`src/rtl/uart_pkg.sv`:
```
// Shared UART definitions: receive FSM state encoding, oversampling constants
// and the baud divisor function used by both the receiver and the transmitter.
package uart_pkg;

    typedef enum logic [2:0] {
        IDLE   = 3'd0,
        START  = 3'd1,
        DATA   = 3'd2,
        PARITY = 3'd3,
        STOP   = 3'd4,
        BREAK  = 3'd5
    } rx_state_t;

    localparam int unsigned OVERSAMPLE = 16;
    localparam int unsigned OS_W       = $clog2(OVERSAMPLE);
    localparam int unsigned SAMPLE_LO  = 7;
    localparam int unsigned SAMPLE_MID = 8;
    localparam int unsigned SAMPLE_HI  = 9;

    // Clocks per oversample tick, rounded to nearest, never below 2.
    function automatic int unsigned uart_div(input int unsigned clk_hz, input int unsigned baud);
        int unsigned d;
        d = (clk_hz + 8 * baud) / (OVERSAMPLE * baud);
        return (d < 2) ? 2 : d;
    endfunction

endpackage

```
`src/rtl/uart_fifo.sv`:
```
// Synchronous first-word-fall-through FIFO.
//  clk, reset_n : clock, async active-low reset
//  push, din    : write request and data (ignored when full unless popping)
//  pop          : read request, honoured only when not empty
//  dout         : registered head entry, valid while !empty
//  empty, full  : registered status
//  count        : registered occupancy, 0..DEPTH
module uart_fifo #(
    parameter int unsigned DEPTH = 16,
    parameter int unsigned WIDTH = 8
) (
    input  logic                       clk,
    input  logic                       reset_n,
    input  logic                       push,
    input  logic [WIDTH-1:0]           din,
    input  logic                       pop,
    output logic [WIDTH-1:0]           dout,
    output logic                       empty,
    output logic                       full,
    output logic [$clog2(DEPTH):0]     count
);

    localparam int unsigned PTR_W = $clog2(DEPTH);
    localparam int unsigned CNT_W = PTR_W + 1;

    logic [WIDTH-1:0] mem [DEPTH];
    logic [PTR_W-1:0] wr_ptr;
    logic [PTR_W-1:0] rd_ptr;

    logic             do_pop_c;
    logic             do_push_c;
    logic [PTR_W-1:0] rd_ptr_nxt_c;
    logic [CNT_W-1:0] count_nxt_c;
    logic [WIDTH-1:0] head_nxt_c;

    // A push into a full FIFO is accepted only when a pop frees a slot the same cycle.
    always_comb begin
        do_pop_c     = pop && !empty;
        do_push_c    = push && (!full || do_pop_c);
        rd_ptr_nxt_c = do_pop_c ? rd_ptr + PTR_W'(1) : rd_ptr;
        count_nxt_c  = count + CNT_W'(do_push_c) - CNT_W'(do_pop_c);
        // New head comes from the write port when it lands in the slot the head moves to.
        head_nxt_c   = (do_push_c && (wr_ptr == rd_ptr_nxt_c)) ? din : mem[rd_ptr_nxt_c];
    end

    // Storage array
    always_ff @(posedge clk) begin
        if (do_push_c) begin
            mem[wr_ptr] <= din;
        end
    end

    // Pointers, occupancy and registered head
    always_ff @(posedge clk or negedge reset_n) begin
        if (!reset_n) begin
            wr_ptr <= '0;
            rd_ptr <= '0;
            count  <= '0;
            empty  <= 1'b1;
            full   <= 1'b0;
            dout   <= '0;
        end else begin
            if (do_push_c) begin
                wr_ptr <= wr_ptr + PTR_W'(1);
            end
            rd_ptr <= rd_ptr_nxt_c;
            count  <= count_nxt_c;
            empty  <= (count_nxt_c == '0);
            full   <= (count_nxt_c == CNT_W'(DEPTH));
            if (count_nxt_c != '0) begin
                dout <= head_nxt_c;
            end
        end
    end

endmodule

```
`src/rtl/uart_rx_fifo.sv`:
```
// 16x oversampled UART receiver with a FWFT receive buffer.
// Build option: UART_RX_PARITY_EN adds a parity bit to the frame and the P_ODD port.
//  clk, reset_n : clock, async active-low reset
//  rx           : serial line, idle high, asynchronous
//  rd_en        : pop request; rd_data/empty/full/count report the buffer
//  overrun, frame_err, parity_err : sticky error flags, cleared by err_clr
//  P_ODD        : (parity builds only) 1 = odd parity, 0 = even
module uart_rx_fifo
    import uart_pkg::*;
#(
    parameter int unsigned CLK_HZ     = 25000000,
    parameter int unsigned BAUD       = 115200,
    parameter int unsigned FIFO_DEPTH = 16
) (
    input  logic                          clk,
    input  logic                          reset_n,
    input  logic                          rx,
    input  logic                          rd_en,
    output logic [7:0]                    rd_data,
    output logic                          empty,
    output logic                          full,
    output logic [$clog2(FIFO_DEPTH):0]   count,
    output logic                          overrun,
    output logic                          frame_err,
    output logic                          parity_err,
`ifdef UART_RX_PARITY_EN
    input  logic                          P_ODD,
`endif
    input  logic                          err_clr
);

    localparam int unsigned DIV   = uart_div(CLK_HZ, BAUD);
    localparam int unsigned DIV_W = $clog2(DIV);

    logic [1:0]       rx_sync;
    logic [1:0]       sync_vld;
    logic             armed;
    logic             rx_s;

    rx_state_t        state;
    rx_state_t        state_nxt;

    logic [DIV_W-1:0] div_cnt;
    logic [OS_W-1:0]  os_cnt;
    logic             s_lo;
    logic             s_mid;
    logic [7:0]       shreg;
    logic [2:0]       bit_idx;

    logic             counting_c;
    logic             tick_c;
    logic             bit_done_c;
    logic             maj_c;
    logic             start_c;
    logic             shift_c;
    logic             push_c;
    logic             ferr_set_c;

    assign rx_s = rx_sync[1];

    // Two-flop synchronizer; armed only once the line has been seen high after
    // reset, so a line held low through reset release is not taken as a start bit.
    always_ff @(posedge clk or negedge reset_n) begin
        if (!reset_n) begin
            rx_sync  <= 2'b11;
            sync_vld <= 2'b00;
            armed    <= 1'b0;
        end else begin
            rx_sync  <= {rx_sync[0], rx};
            sync_vld <= {sync_vld[0], 1'b1};
            if (sync_vld[1] && rx_s) begin
                armed <= 1'b1;
            end
        end
    end

    // Tick timing and 3-sample majority; every bit decision happens at tick 9.
    always_comb begin
        counting_c = (state != IDLE) && (state != BREAK);
        tick_c     = (div_cnt == DIV_W'(DIV - 1));
        bit_done_c = tick_c && (os_cnt == OS_W'(SAMPLE_HI));
        maj_c      = (s_lo & s_mid) | (s_lo & rx_s) | (s_mid & rx_s);
    end

    // FSM state register
    always_ff @(posedge clk or negedge reset_n) begin
        if (!reset_n) begin
            state <= IDLE;
        end else begin
            state <= state_nxt;
        end
    end

    // FSM next state and datapath controls
    always_comb begin
        state_nxt  = state;
        start_c    = 1'b0;
        shift_c    = 1'b0;
        push_c     = 1'b0;
        ferr_set_c = 1'b0;
        case (state)
            IDLE: begin
                if (armed && !rx_s) begin
                    state_nxt = START;
                    start_c   = 1'b1;
                end
            end
            START: begin
                if (bit_done_c) begin
                    state_nxt = maj_c ? IDLE : DATA;
                end
            end
            DATA: begin
                if (bit_done_c) begin
                    shift_c = 1'b1;
                    if (bit_idx == 3'd7) begin
`ifdef UART_RX_PARITY_EN
                        state_nxt = PARITY;
`else
                        state_nxt = STOP;
`endif
                    end
                end
            end
`ifdef UART_RX_PARITY_EN
            PARITY: begin
                if (bit_done_c) begin
                    state_nxt = STOP;
                end
            end
`endif
            STOP: begin
                if (bit_done_c) begin
                    if (maj_c) begin
                        push_c    = 1'b1;
                        state_nxt = IDLE;
                    end else begin
                        ferr_set_c = 1'b1;
                        state_nxt  = BREAK;
                    end
                end
            end
            BREAK: begin
                if (rx_s) begin
                    state_nxt = IDLE;
                end
            end
            default: state_nxt = IDLE;
        endcase
    end

    // Divisor/oversample counters, samples and data shift register
    always_ff @(posedge clk or negedge reset_n) begin
        if (!reset_n) begin
            div_cnt <= '0;
            os_cnt  <= '0;
            s_lo    <= 1'b1;
            s_mid   <= 1'b1;
            shreg   <= '0;
            bit_idx <= '0;
        end else begin
            if (start_c) begin
                div_cnt <= '0;
                os_cnt  <= '0;
                bit_idx <= '0;
            end else if (counting_c) begin
                if (tick_c) begin
                    div_cnt <= '0;
                    os_cnt  <= os_cnt + OS_W'(1);
                    if (os_cnt == OS_W'(SAMPLE_LO)) begin
                        s_lo <= rx_s;
                    end
                    if (os_cnt == OS_W'(SAMPLE_MID)) begin
                        s_mid <= rx_s;
                    end
                end else begin
                    div_cnt <= div_cnt + DIV_W'(1);
                end
            end
            if (shift_c) begin
                shreg   <= {maj_c, shreg[7:1]};
                bit_idx <= bit_idx + 3'd1;
            end
        end
    end

`ifdef UART_RX_PARITY_EN
    logic par_bad;

    // Parity result is held until the stop bit decides whether the byte is pushed.
    always_ff @(posedge clk or negedge reset_n) begin
        if (!reset_n) begin
            par_bad <= 1'b0;
        end else if (start_c) begin
            par_bad <= 1'b0;
        end else if ((state == PARITY) && bit_done_c) begin
            par_bad <= ((^shreg) ^ maj_c) != P_ODD;
        end
    end

    always_ff @(posedge clk or negedge reset_n) begin
        if (!reset_n) begin
            parity_err <= 1'b0;
        end else if (push_c && par_bad) begin
            parity_err <= 1'b1;
        end else if (err_clr) begin
            parity_err <= 1'b0;
        end
    end
`else
    assign parity_err = 1'b0;
`endif

    // Sticky flags; a set beats a simultaneous clear. Push and pop together never overruns.
    always_ff @(posedge clk or negedge reset_n) begin
        if (!reset_n) begin
            overrun   <= 1'b0;
            frame_err <= 1'b0;
        end else begin
            if (push_c && full && !(rd_en && !empty)) begin
                overrun <= 1'b1;
            end else if (err_clr) begin
                overrun <= 1'b0;
            end
            if (ferr_set_c) begin
                frame_err <= 1'b1;
            end else if (err_clr) begin
                frame_err <= 1'b0;
            end
        end
    end

    uart_fifo #(
        .DEPTH (FIFO_DEPTH),
        .WIDTH (8)
    ) u_fifo (
        .clk     (clk),
        .reset_n (reset_n),
        .push    (push_c),
        .din     (shreg),
        .pop     (rd_en),
        .dout    (rd_data),
        .empty   (empty),
        .full    (full),
        .count   (count)
    );

endmodule

```
`config.mk`:
```
export PLATFORM = ihp-sg13g2
export DESIGN_NAME = uart_rx_fifo
export DESIGN_NICKNAME = d
export VERILOG_FILES = /design/src/rtl/uart_pkg.sv /design/src/rtl/uart_fifo.sv /design/src/rtl/uart_rx_fifo.sv
export SDC_FILE = /design/constraint.sdc
export NUM_CORES = 1
export LEC_CHECK = 0
export ABC_AREA = 0
export BUFFER_PORTS_ARGS = -buffer_cell sg13g2_buf_2
export CORE_MARGIN = 20
export CORE_UTILIZATION = 33
export CTS_CLUSTER_SIZE = 6
export DETAILED_ROUTE_END_ITERATION = 8
export SLEW_MARGIN = 15
export SYNTH_ARGS = -nofsm -noshare
export SYNTH_HDL_FRONTEND = slang
export SYNTH_SLANG_ARGS = --single-unit
```
`constraint.sdc`:
```
create_clock -name clk -period 1.8 [get_ports clk]
set_input_delay 0 -clock clk [delete_from_list [all_inputs] [get_ports clk]]
set_output_delay 0 -clock clk [all_outputs]
set_load 0.03 [all_outputs]
```
==> summary.md, run 1 <==
| Metric | Value |
|---|---|
| Clock power share | `31.0%` |
| Starting density of the core | `34.0%` |
| H-tree depth | `5` |
| Max-fanout violation count | `1` |
| Switching portion of total power | `23.3%` |
| # setup viols final | `0` |
| CP max stage cell | `dfrbpq_1` |
| First-pass GRT wire length | `47,900 microns` |
| DR WL/cell | `26.6 microns` |
| Commonest non-fill, non-tap cell in the layout | `dfrbpq_1` |
| Seq/Total Area, Yosys | `53.3%` |
| Critical path fanouts, max | `8` |
| Die area | `70,300 sq um` |
| DRT Pass-1 Iters | `4` |
| Post-layout min period | `1.68 ns` |
| Number of stages on the worst setup path | `10` |
| Cell family with most CP delay | `buffers and inverters` |
| Final ANT Viol Nets | `0` |
| Detailed Place HPWL | `23,800 microns` |
| NumNets Final | `1,172` |
| Crit-path max cell delay | `0.28 ns` |
| CP Class | `reg -> reg` |
| VDD IR max | `8970 uV` |
| Total Wirelength | `31,200 microns` |
| CTS Buffer Depth | `3` |
| Worst EP required | `2.04 ns` |
| Mapped Area | `16,700 sq um` |
| DRC | `0` |
| Crit path cell chain | `nand4_1 > xor2_1 > buf_8 > buf_2 > buf_1 > mux2_1 > a22oi_1 > a221oi_1 > nand2b_1 > o21ai_1` |
| ANT cells | `0` |
| Gp weighted congestion | `0.484` |
| Ports | `23` |
| Slew @ Worst Pin | `0.300 ns` |
| Area leader, netlist | `dfrbpq_1` |
| Failing checks | `max-fanout violations` |
| Die height | `265 microns` |
| Metal2 wire length | `15,900 microns` |
| Synthesis-to-finish area growth | `16.5%` |
| Vias | `6,859` |
| CORE AREA | `49,300 sq um` |
| HP Class | `in -> async` |
| Number of vias per cell | `5.84` |
| Startpoint types | `flip-flop` |
| Largest net degree at the start of global routing | `17` |
| Clk_skew | `0.0118 ns` |
| P_sw | `2.96 mW` |
| Final period utilization | `93.1%` |
| Share of layout cells above drive strength 1 | `10.5%` |
| Clock sink count | `182` |
| Status | `finished, violations left` |
| Max_cap viols | `0` |
| Fillers | `3,028` |
| Cell row count | `58` |
| Int Power | `9.75 mW` |
| Fin. Hold Viols | `0` |
| Fmax | `0.597 GHz` |
| Synth Warn # | `1` |
| GRT Util Overall | `5.96%` |
| Clock Latency Late Sink | `0.38 ns` |
| Clk slew on worst S/H paths | `0.03 ns` |
| Slew HR | `88.0%` |
| Tap cells | `0` |
| Arrival time worst endpoint | `1.92 ns` |
| Largest cells by area after synthesis | `dfrbpq_1, mux2_1, o21ai_1` |
| Power density over cell area | `652 nW/um^2` |
| Syn Inst Count | `934` |
| Crit path buffers/inverters | `3` |
| Synth cell types | `38` |
| CTS tree | `done` |
| Seq pwr share | `47.2%` |
| DIE WIDTH | `265 microns` |
| Initial DRC Count | `301` |
| Power Total | `12.7 mW` |
| DR WL Metal4 | `1280 microns` |
| Logic pwr share | `21.8%` |
| DR top layer | `Metal5` |
| Leakage | `1960 nW` |
| Port bufs | `21` |
| Metal3 Wirelength | `14,000 microns` |
| Post-synth top area share | `53.3%` |
| Reg2reg path depth | `10` |
| Unrepaired setup endpoints after global routing | `false` |
| Vias in the first global route | `7,091` |
| Crit. End Element | `flip-flop` |
| GRT overflow | `0` |
| Mean post-synth cell area | `17.9 sq um` |
| Fin Setup TNS | `0 ns` |
| Total CTS buffers | `49` |
| Max-slew violation total from the final report | `0` |
| Most frequent cells in the layout | `dfrbpq_1, tiehi, nand2_1` |
| Initial antenna violation count | `0` |
| CTS Root Cell | `buf_8` |
| #FFs+latches synth | `182` |
sequential cells by signal (all words and copies together), names as in the netlist, 2 cells and up:
signal / flops
state: 3
rx_sync: 2
u_fifo.wr_ptr: 4
os_cnt: 4
u_fifo.mem: 128
u_fifo.dout: 8
div_cnt: 4
shreg: 8
sync_vld: 2
u_fifo.count: 5
bit_idx: 3
u_fifo.rd_ptr: 4
worst reg2reg max path: cells and delay by family, from the launching register on:
| family | cells | stage delay (ns) |
|---|---|---|
| buffers and inverters | 3 | 0.40 |
| AOI/OAI and AO/OA | 3 | 0.30 |
| DFF | 1 | 0.28 |
| and+or+nand+nor | 2 | 0.27 |
| muxes | 1 | 0.17 |
| xor gates and xnor gates | 1 | 0.13 |
per-layer routing:
layer	vias to the layer above	global-route usage, %
Metal1	3611	-
Metal4	2	0.235
Metal2	3065	14.2
Metal5	-	0
Metal3	181	9.84
layout make-up:
type                    count  area, sq um  share of cell area (%)
repair buffers            133         1150                    5.91
clock inverters            10         54.4                   0.279
multi-input cells         581         6420                    33.0
tie cells                 130          943                    4.84
flip-flops and latches    182         8920                    45.8
clock buffers              49         1500                    7.72
inverters                  90          492                    2.52
path summary, 6_finish.rpt:
kind	endpoint	start	slack, ns
max in group asynchronous	u_fifo.rd_ptr[3]	reset_n	1.40
worst min register to register	rx_sync[1]	rx_sync[0]	0.19
worst max-delay path	u_fifo.dout[6]	u_fifo.rd_ptr[1]	0.12
worst min-delay path	div_cnt[1]	reset_n	0.04
min in group clk	rx_sync[0]	rx	0.12
worst max register to register	u_fifo.dout[6]	u_fifo.rd_ptr[1]	0.12
power by group through the flow:
stage	Clock (mW)	Combinational, mW	Sequential [mW]
final	3.94	2.77	5.99
after detailed placement	0	2.72	6.04
after global routing	4.16	3.02	6.02
after CTS	3.98	2.74	6.00
after global placement	0	2.70	6.04
after floorplan	0	1.91	6.06
metrics by stage:
| stage | hold WS (ns) | instances | util [%] | instance area, sq um | setup WS (ns) |
|---|---|---|---|---|---|
| after floorplan | 0.0508 | 1062 | - | 17700 | 0.287 |
| after global placement | 0.114 | 1108 | 36.1 | 17800 | 0.0410 |
| after detailed placement | 0.116 | 1108 | 36.1 | 17800 | 0.0200 |
| after CTS | 0.0176 | 1169 | 39.4 | 19400 | 0.0101 |
| after global routing | 0.0370 | 1175 | 39.6 | 19500 | 0.00414 |
| final | 0.0414 | 1175 | 39.6 | 19500 | 0.124 |
cell families after synthesis:
group	Yosys count	share of synthesized area, %
other cells	2	0.0868
buf+inv	169	8.30
simple gates	283	14.5
compound gates	171	10.5
xor+xnor	21	1.82
flops	182	53.3
mux	106	11.5
synth_stat cells (all sizes together):
cell type / number
a21oi: 8
and2: 8
nand3b: 3
xnor2: 14
nand3: 17
or3: 1
o21ai: 108
tielo: 1
and4: 4
nor2: 27
buf: 79
xor2: 7
nand2: 136
tiehi: 1
a221oi: 19
mux2: 106
a21o: 17
nor3: 6
nor4: 3
and3: 3
or2: 2
nand4: 22
a22oi: 19
inv: 90
dfrbpq: 182
nand2b: 44
nor2b: 7
timing repair:
item                       in CTS  in global routing
setup buffers                   0                  5
hold endpoints to repair        3                  1
hold buffers                    2                  1
setup endpoints to repair       0                117
resized for setup               0                  6
Power figures use the tool's default switching activity.
==> run 2: changes to the inputs <==
Settings changed: CORE_UTILIZATION 33 to 37, RECOVER_POWER set to 25.
Clock period 1.8 ns to 1.4 ns, I/O delays scaled along.
==> summary.md, run 2 (synthesized netlist as in run 1, its figures left out) <==
| Metric | Value |
|---|---|
| Final design utilization | `48.1% (+8.6 points)` |
| Final ANT Viol Nets | `0 (unchanged)` |
| Total Wirelength | `31,700 microns (+1.4%)` |
| Share of layout cells above drive strength 1 | `17.7% (+7.3 points)` |
| Critical path fanouts, max | `8 (unchanged)` |
| HP Class | `in -> reg` |
| NumNets Final | `1,255 (+7.1%)` |
| Largest net degree at the start of global routing | `17 (unchanged)` |
| CTS tree | `done` |
| Startpoint types | `flip-flop` |
| DRT Pass-1 Iters | `5 (+1)` |
| H-tree depth | `5 (unchanged)` |
| Fillers | `2,535 (-16%)` |
| Largest registers | `u_fifo.mem: 128 flops, shreg: 8 flops, u_fifo.dout: 8 flops` |
| Worst setup margin | `-0.0852 ns (-0.209 ns)` |
| GRT overflow | `0 (unchanged)` |
| DIE WIDTH | `253 microns (-4.7%)` |
| Status | `finished, violations left` |
| CORE AREA | `44,100 sq um (-10%)` |
| CP Class | `reg -> reg` |
| Top reg by flops | `u_fifo.mem` |
| Clock Latency Late Sink | `0.38 ns (about the same)` |
| Slew HR | `89.4% (+1.3 points)` |
| Crit. End Element | `flip-flop` |
| Die area | `63,800 sq um (-9.2%)` |
| Port bufs | `21 (unchanged)` |
| Largest register FFs | `128 (unchanged)` |
| Leakage | `1570 nW (-20%)` |
| Most frequent cells in the layout | `dfrbpq_1, tiehi, o21ai_1` |
| Total CTS buffers | `49 (unchanged)` |
| CTS Root Cell | `buf_8` |
| Crit path cell chain | `buf_8 > xnor2_1 > a22oi_1 > buf_8 > buf_8 > nand2b_1 > nand4_1 > a221oi_1 > nand2b_1 > o21ai_1` |
| Crit-path max cell delay | `0.22 ns (-0.06 ns)` |
| GRT Util Overall | `6.58% (+0.62 points)` |
| Clk slew on worst S/H paths | `0.03 ns (about the same)` |
| VDD IR max | `58,800 uV (+560%)` |
| Arrival time worst endpoint | `1.74 ns (-0.18 ns)` |
| Post-layout min period | `1.49 ns (-0.191 ns)` |
| CP max stage cell | `dfrbpq_2` |
| Max-fanout violation count | `1 (unchanged)` |
| DRC | `0 (unchanged)` |
| Vias in the first global route | `7,308 (+3.1%)` |
| First-pass GRT wire length | `48,900 microns (+2.2%)` |
| Worst EP required | `1.66 ns (-0.38 ns)` |
| Top cell by count, worst path | `buf_8` |
| Commonest non-fill, non-tap cell in the layout | `dfrbpq_1` |
| Failing checks | `max-fanout violations, negative setup slack` |
| Max-slew violation total from the final report | `0 (unchanged)` |
| Tap cells | `0 (unchanged)` |
| CTS Buffer Depth | `3 (unchanged)` |
| Clk_skew | `0.00993 ns (-0.00184 ns)` |
| Power density over cell area | `806 nW/um^2 (+24%)` |
| DR WL/cell | `25.2 microns (-5.3%)` |
| Die height | `253 microns (-4.7%)` |
| Final period utilization | `106% (+13 points)` |
| Initial DRC Count | `422 (+40%)` |
| Synthesis-to-finish area growth | `26.9%` |
| Ports | `23 (unchanged)` |
| Fmax | `0.673 GHz (+13%)` |
| Power Total | `17.1 mW (+35%)` |
| Unrepaired setup endpoints after global routing | `true` |
| # setup viols final | `66 (+66)` |
| Cell row count | `55 (-5.2%)` |
| Cell family with most CP delay | `simple AND/OR/NAND/NOR gates` |
| Number of vias per cell | `5.61 (-3.9%)` |
| Detailed Place HPWL | `24,100 microns (+1.4%)` |
| Vias | `7,058 (+2.9%)` |
| ANT cells | `0 (unchanged)` |
| Starting density of the core | `37.9% (+4.0 points)` |
| Clock sink count | `182 (unchanged)` |
| Slew @ Worst Pin | `0.267 ns (-0.0331 ns)` |
| Fin. Hold Viols | `0 (unchanged)` |
| Max_cap viols | `0 (unchanged)` |
| Crit path buffers/inverters | `3 (unchanged)` |
| Initial antenna violation count | `0 (unchanged)` |
| Gp weighted congestion | `0.495 (+2.4%)` |
==> run 2: cell count changes in the layout (fill, tap and decap cells not counted), moves of 4 or more <==
cell	previous run	this run
buf_4	6	18
nor2_2	3	8
nand2_1	128	102
buf_1	76	103
buf_2	46	40
nor2_1	24	19
buf_8	35	81
nand2_2	8	34
buf_16	16	20
==> run 2: timing repair <==
item / CTS / global route
setup buffers: 11 / 8
resized for setup: 39 / 54
setup endpoints to repair: 129 / 144
pin swaps: 24 / 26
hold buffers: 3 / 0
hold endpoints to repair: 8 / 0
==> run 2: through the flow <==
stage	hold slack, ns	setup slack (ns)	area (sq um)	std cells	TNS [ns]
3_3_place_gp	0.118	-0.106	18900	1179	-3.19
5_1_grt	0.0613	-0.176	21200	1258	-13.08
2_1_floorplan	0.0508	-0.0924	17700	1062	-1.43
4_1_cts	0.0386	-0.0723	20900	1252	-1.95
3_5_place_dp	0.115	-0.148	18900	1179	-6.23
6_report	0.0690	-0.0852	21200	1258	-1.30
==> run 2: final timing paths <==
check | slack [ns] | cells past startpoint | to | start
worst min register to register | 0.19 | 0 | sync_vld[1] | sync_vld[0]
min in group asynchronous | 0.33 | 2 | s_lo | reset_n
max in group asynchronous | 0.57 | 4 | u_fifo.dout[7] | reset_n
worst max-delay path | -0.09 | 10 | u_fifo.dout[1] | u_fifo.rd_ptr[2]
worst max register to register | -0.09 | 10 | u_fifo.dout[1] | u_fifo.rd_ptr[2]
worst min-delay path | 0.07 | 5 | u_fifo.rd_ptr[2] | rd_en
==> run 2: final cells by class <==
cell class,instances,area [sq um],share of cell area (%)
inverters,90,492,2.32
flip-flops and latches,182,8920,42.0
tie cells,130,943,4.45
clock buffers,49,1500,7.09
clock inverters,10,54.4,0.256
repair buffers,216,2730,12.9
multi-input cells,581,6570,31.0
==> run 2: per-layer routing <==
layer	GRT usage, %	vias up	wire length (microns)
Metal5	0	-	7
Metal4	0.122	4	1070
Metal3	10.7	153	14100
Metal2	16.0	3117	16500
Metal1	-	3784	-
==> run 2: worst reg2reg max path, delay by kind of cell (launching register included) <==
kind,cells,stage delay [ns]
xor+xnor,1,0.09
compound gates,3,0.36
simple gates,3,0.40
flops,1,0.22
buf+inv,3,0.30
==> run 2: power by group <==
group | switching [mW] | internal [mW] | total (mW)
logic | 2.06 | 2.30 | 4.36
clock network | 1.66 | 3.41 | 5.07
registers | 0.211 | 7.46 | 7.67
==> run 3: changes to the inputs <==
Settings changed: CTS_CLUSTER_DIAMETER set to 100, SETUP_SLACK_MARGIN set to 0.2.
==> summary.md, run 3 (synthesized netlist as in run 1, its figures left out) <==
| Metric | Value |
|---|---|
| Ports | `23 (unchanged)` |
| DR top layer | `Metal5` |
| Cell family with most CP delay | `simple AND/OR/NAND/NOR gates` |
| Max_cap viols | `0 (unchanged)` |
| DR WL/cell | `25.8 microns (+2.3%)` |
| Failing checks | `max-fanout violations, negative setup slack` |
| Post-layout min period | `1.55 ns (+0.0662 ns)` |
| Largest register FFs | `128 (unchanged)` |
| Slew @ Worst Pin | `0.289 ns (+0.0221 ns)` |
| Power density over cell area | `792 nW/um^2 (-1.7%)` |
| First-pass GRT wire length | `50,600 microns (+3.5%)` |
| # setup viols final | `142 (+120%)` |
| Cell row count | `55 (unchanged)` |
| Total Wirelength | `32,800 microns (+3.7%)` |
| HP Class | `in -> reg` |
| Placed cell area | `19,000 sq um (+0.71%)` |
| Fin Setup TNS | `-12.30 ns (-11.00 ns)` |
| VDD IR max | `14,300 uV (-76%)` |
| Clock power share | `29.3% (-0.4 points)` |
| Max-slew violation total from the final report | `0 (unchanged)` |
| Startpoint types | `flip-flop` |
| Largest registers | `u_fifo.mem: 128 flops, shreg: 8 flops, u_fifo.dout: 8 flops` |
| Final hold slack | `0.105 ns (+0.0356 ns)` |
| Fmax | `0.645 GHz (-4.3%)` |
| Int Power | `13.4 mW (+1.9%)` |
| GRT Util Overall | `6.82% (+0.24 points)` |
| CTS tree | `done` |
| Fin. Hold Viols | `0 (unchanged)` |
| Switching portion of total power | `22.8% (-0.18 points)` |
| ANT cells | `0 (unchanged)` |
| NumNets Final | `1,271 (+1.3%)` |
| Clock Latency Late Sink | `0.37 ns (about the same)` |
| DRC | `0 (unchanged)` |
| Final period utilization | `111% (+4.7 points)` |
| CP max stage cell | `dfrbpq_2` |
| CORE AREA | `44,100 sq um (unchanged)` |
| Worst setup margin | `-0.151 ns (-0.0662 ns)` |
| Arrival time worst endpoint | `1.79 ns (+0.05 ns)` |
| Final design utilization | `49.7% (+1.6 points)` |
| Status | `finished, violations left` |
| Number of vias per cell | `5.74 (+2.3%)` |
| Metal3 Wirelength | `14,900 microns (+5.9%)` |
| CTS Buffer Depth | `3 (unchanged)` |
| Slew HR | `88.5% (-0.88 points)` |
| DRT Pass-1 Iters | `5 (unchanged)` |
| Crit-path max cell delay | `0.18 ns (-0.04 ns)` |
| Largest net degree at the start of global routing | `17 (unchanged)` |
| Die height | `253 microns (unchanged)` |
| Share of layout cells above drive strength 1 | `20.9% (+3.2 points)` |
| Leakage | `1550 nW (-1.1%)` |
| Crit. End Element | `flip-flop` |
| Detailed Place HPWL | `24,200 microns (+0.53%)` |
| Die area | `63,800 sq um (unchanged)` |
| Crit path buffers/inverters | `5 (+2)` |
| GRT overflow | `0 (unchanged)` |
| Clk slew on worst S/H paths | `0.03 ns (about the same)` |
| P_sw | `3.97 mW (+0.83%)` |
| Synthesis-to-finish area growth | `31.2%` |
| Crit path cell chain | `buf_1 > nand2_1 > and4_1 > nand3_1 > buf_2 > nor2_2 > buf_2 > nand4_1 > buf_4 > buf_8 > nand2_1 > o21ai_1` |
| Final ANT Viol Nets | `0 (unchanged)` |
| Total CTS buffers | `49 (unchanged)` |
| Pre-CTS worst setup slack | `-0.144 ns (+0.00442 ns)` |
| Seq pwr share | `44.1% (-0.8 points)` |
| Initial antenna violation count | `0 (unchanged)` |
| H-tree depth | `5 (unchanged)` |
| Most frequent cells in the layout | `dfrbpq_1, tiehi, buf_1` |
| Port bufs | `21 (unchanged)` |
| Max-fanout violation count | `1 (unchanged)` |
| DIE WIDTH | `253 microns (unchanged)` |
| Initial DRC Count | `370 (-12%)` |
| Clock sink count | `182 (unchanged)` |
| Vias in the first global route | `7,440 (+1.8%)` |
| Critical path fanouts, max | `4 (-4)` |
| Worst EP required | `1.64 ns (-0.02 ns)` |
| Vias | `7,320 (+3.7%)` |
| Top reg by flops | `u_fifo.mem` |
| Logic pwr share | `26.7% (+1.2 points)` |
| Clk_skew | `0.00695 ns (-0.00298 ns)` |
| Metal2 wire length | `16,800 microns (+1.5%)` |
| CTS Root Cell | `buf_8` |
| Fin area | `21,900 sq um (+3.4%)` |
| CP Class | `reg -> reg` |
| Starting density of the core | `37.9% (unchanged)` |
| Fillers | `2,428 (-4.2%)` |
| Gp weighted congestion | `0.500 (+0.85%)` |
| Commonest non-fill, non-tap cell in the layout | `dfrbpq_1` |
| Unrepaired setup endpoints after global routing | `true` |
| Tap cells | `0 (unchanged)` |
| DR WL Metal4 | `1110 microns (+3.6%)` |
[run 3: cell count changes in the layout (fill, tap and decap cells not counted), sizes merged]
cell / previous run / this run
buf: 262 / 279
[run 3: final timing paths]
| check | start | end | slack [ns] | cells after the start |
|---|---|---|---|---|
| max reg2reg | rx_sync[1] | u_fifo.mem[14][4] | -0.15 | 12 |
| max | rx_sync[1] | u_fifo.mem[14][4] | -0.15 | 12 |
| min reg2reg | sync_vld[0] | sync_vld[1] | 0.20 | 0 |
| max in group asynchronous | reset_n | shreg[0] | 0.64 | 4 |
| min | rx | rx_sync[0] | 0.10 | 3 |
| min in group asynchronous | reset_n | div_cnt[2] | 0.37 | 3 |
[run 3: final cells by class]
cell class                 instances  area (sq um)  share of cell area [%]
inverter                          90           497                    2.27
clock buffer                      50          1510                    6.89
tie                              130           943                    4.30
sequential                       182          8930                    40.7
clock inverter                    10          54.4                   0.248
multi-input combinational        581          6720                    30.6
timing repair buffer             232          3290                    15.0
[run 3: what timing repair did]
item                       4_1_cts  5_1_grt
setup buffers                   21       14
gates cloned                     0        0
hold buffers                     3        0
resized for setup              101       43
pin swaps                       33       20
setup endpoints to repair      161      170
hold endpoints to repair         7        0
[run 3: per-layer routing]
layer / track usage (%) / vias to the layer above
Metal5: 0 / -
Metal4: 0.162 / 5
Metal3: 11.5 / 184
Metal2: 16.1 / 3312
Metal1: - / 3819
[run 3: stage by stage]
stage,power [mW],instances
after global placement,12.0,1177
after detailed placement,12.0,1177
after floorplan,10.3,1062
after CTS,17.3,1261
final,17.4,1275
after global routing,18.0,1275
[run 3: power by group through the flow]
stage	registers (mW)	clock network, mW	logic (mW)
after floorplan	7.80	0	2.49
after global placement	7.71	0	4.28
after detailed placement	7.70	0	4.33
after CTS	7.66	5.13	4.55
after global routing	7.70	5.37	4.95
final	7.66	5.09	4.63
[run 3: worst min-delay path, stage by stage]
cell and delay, ns:
dlygate4sd3_1 0.35, buf_2 0.07, inv_1 0.02
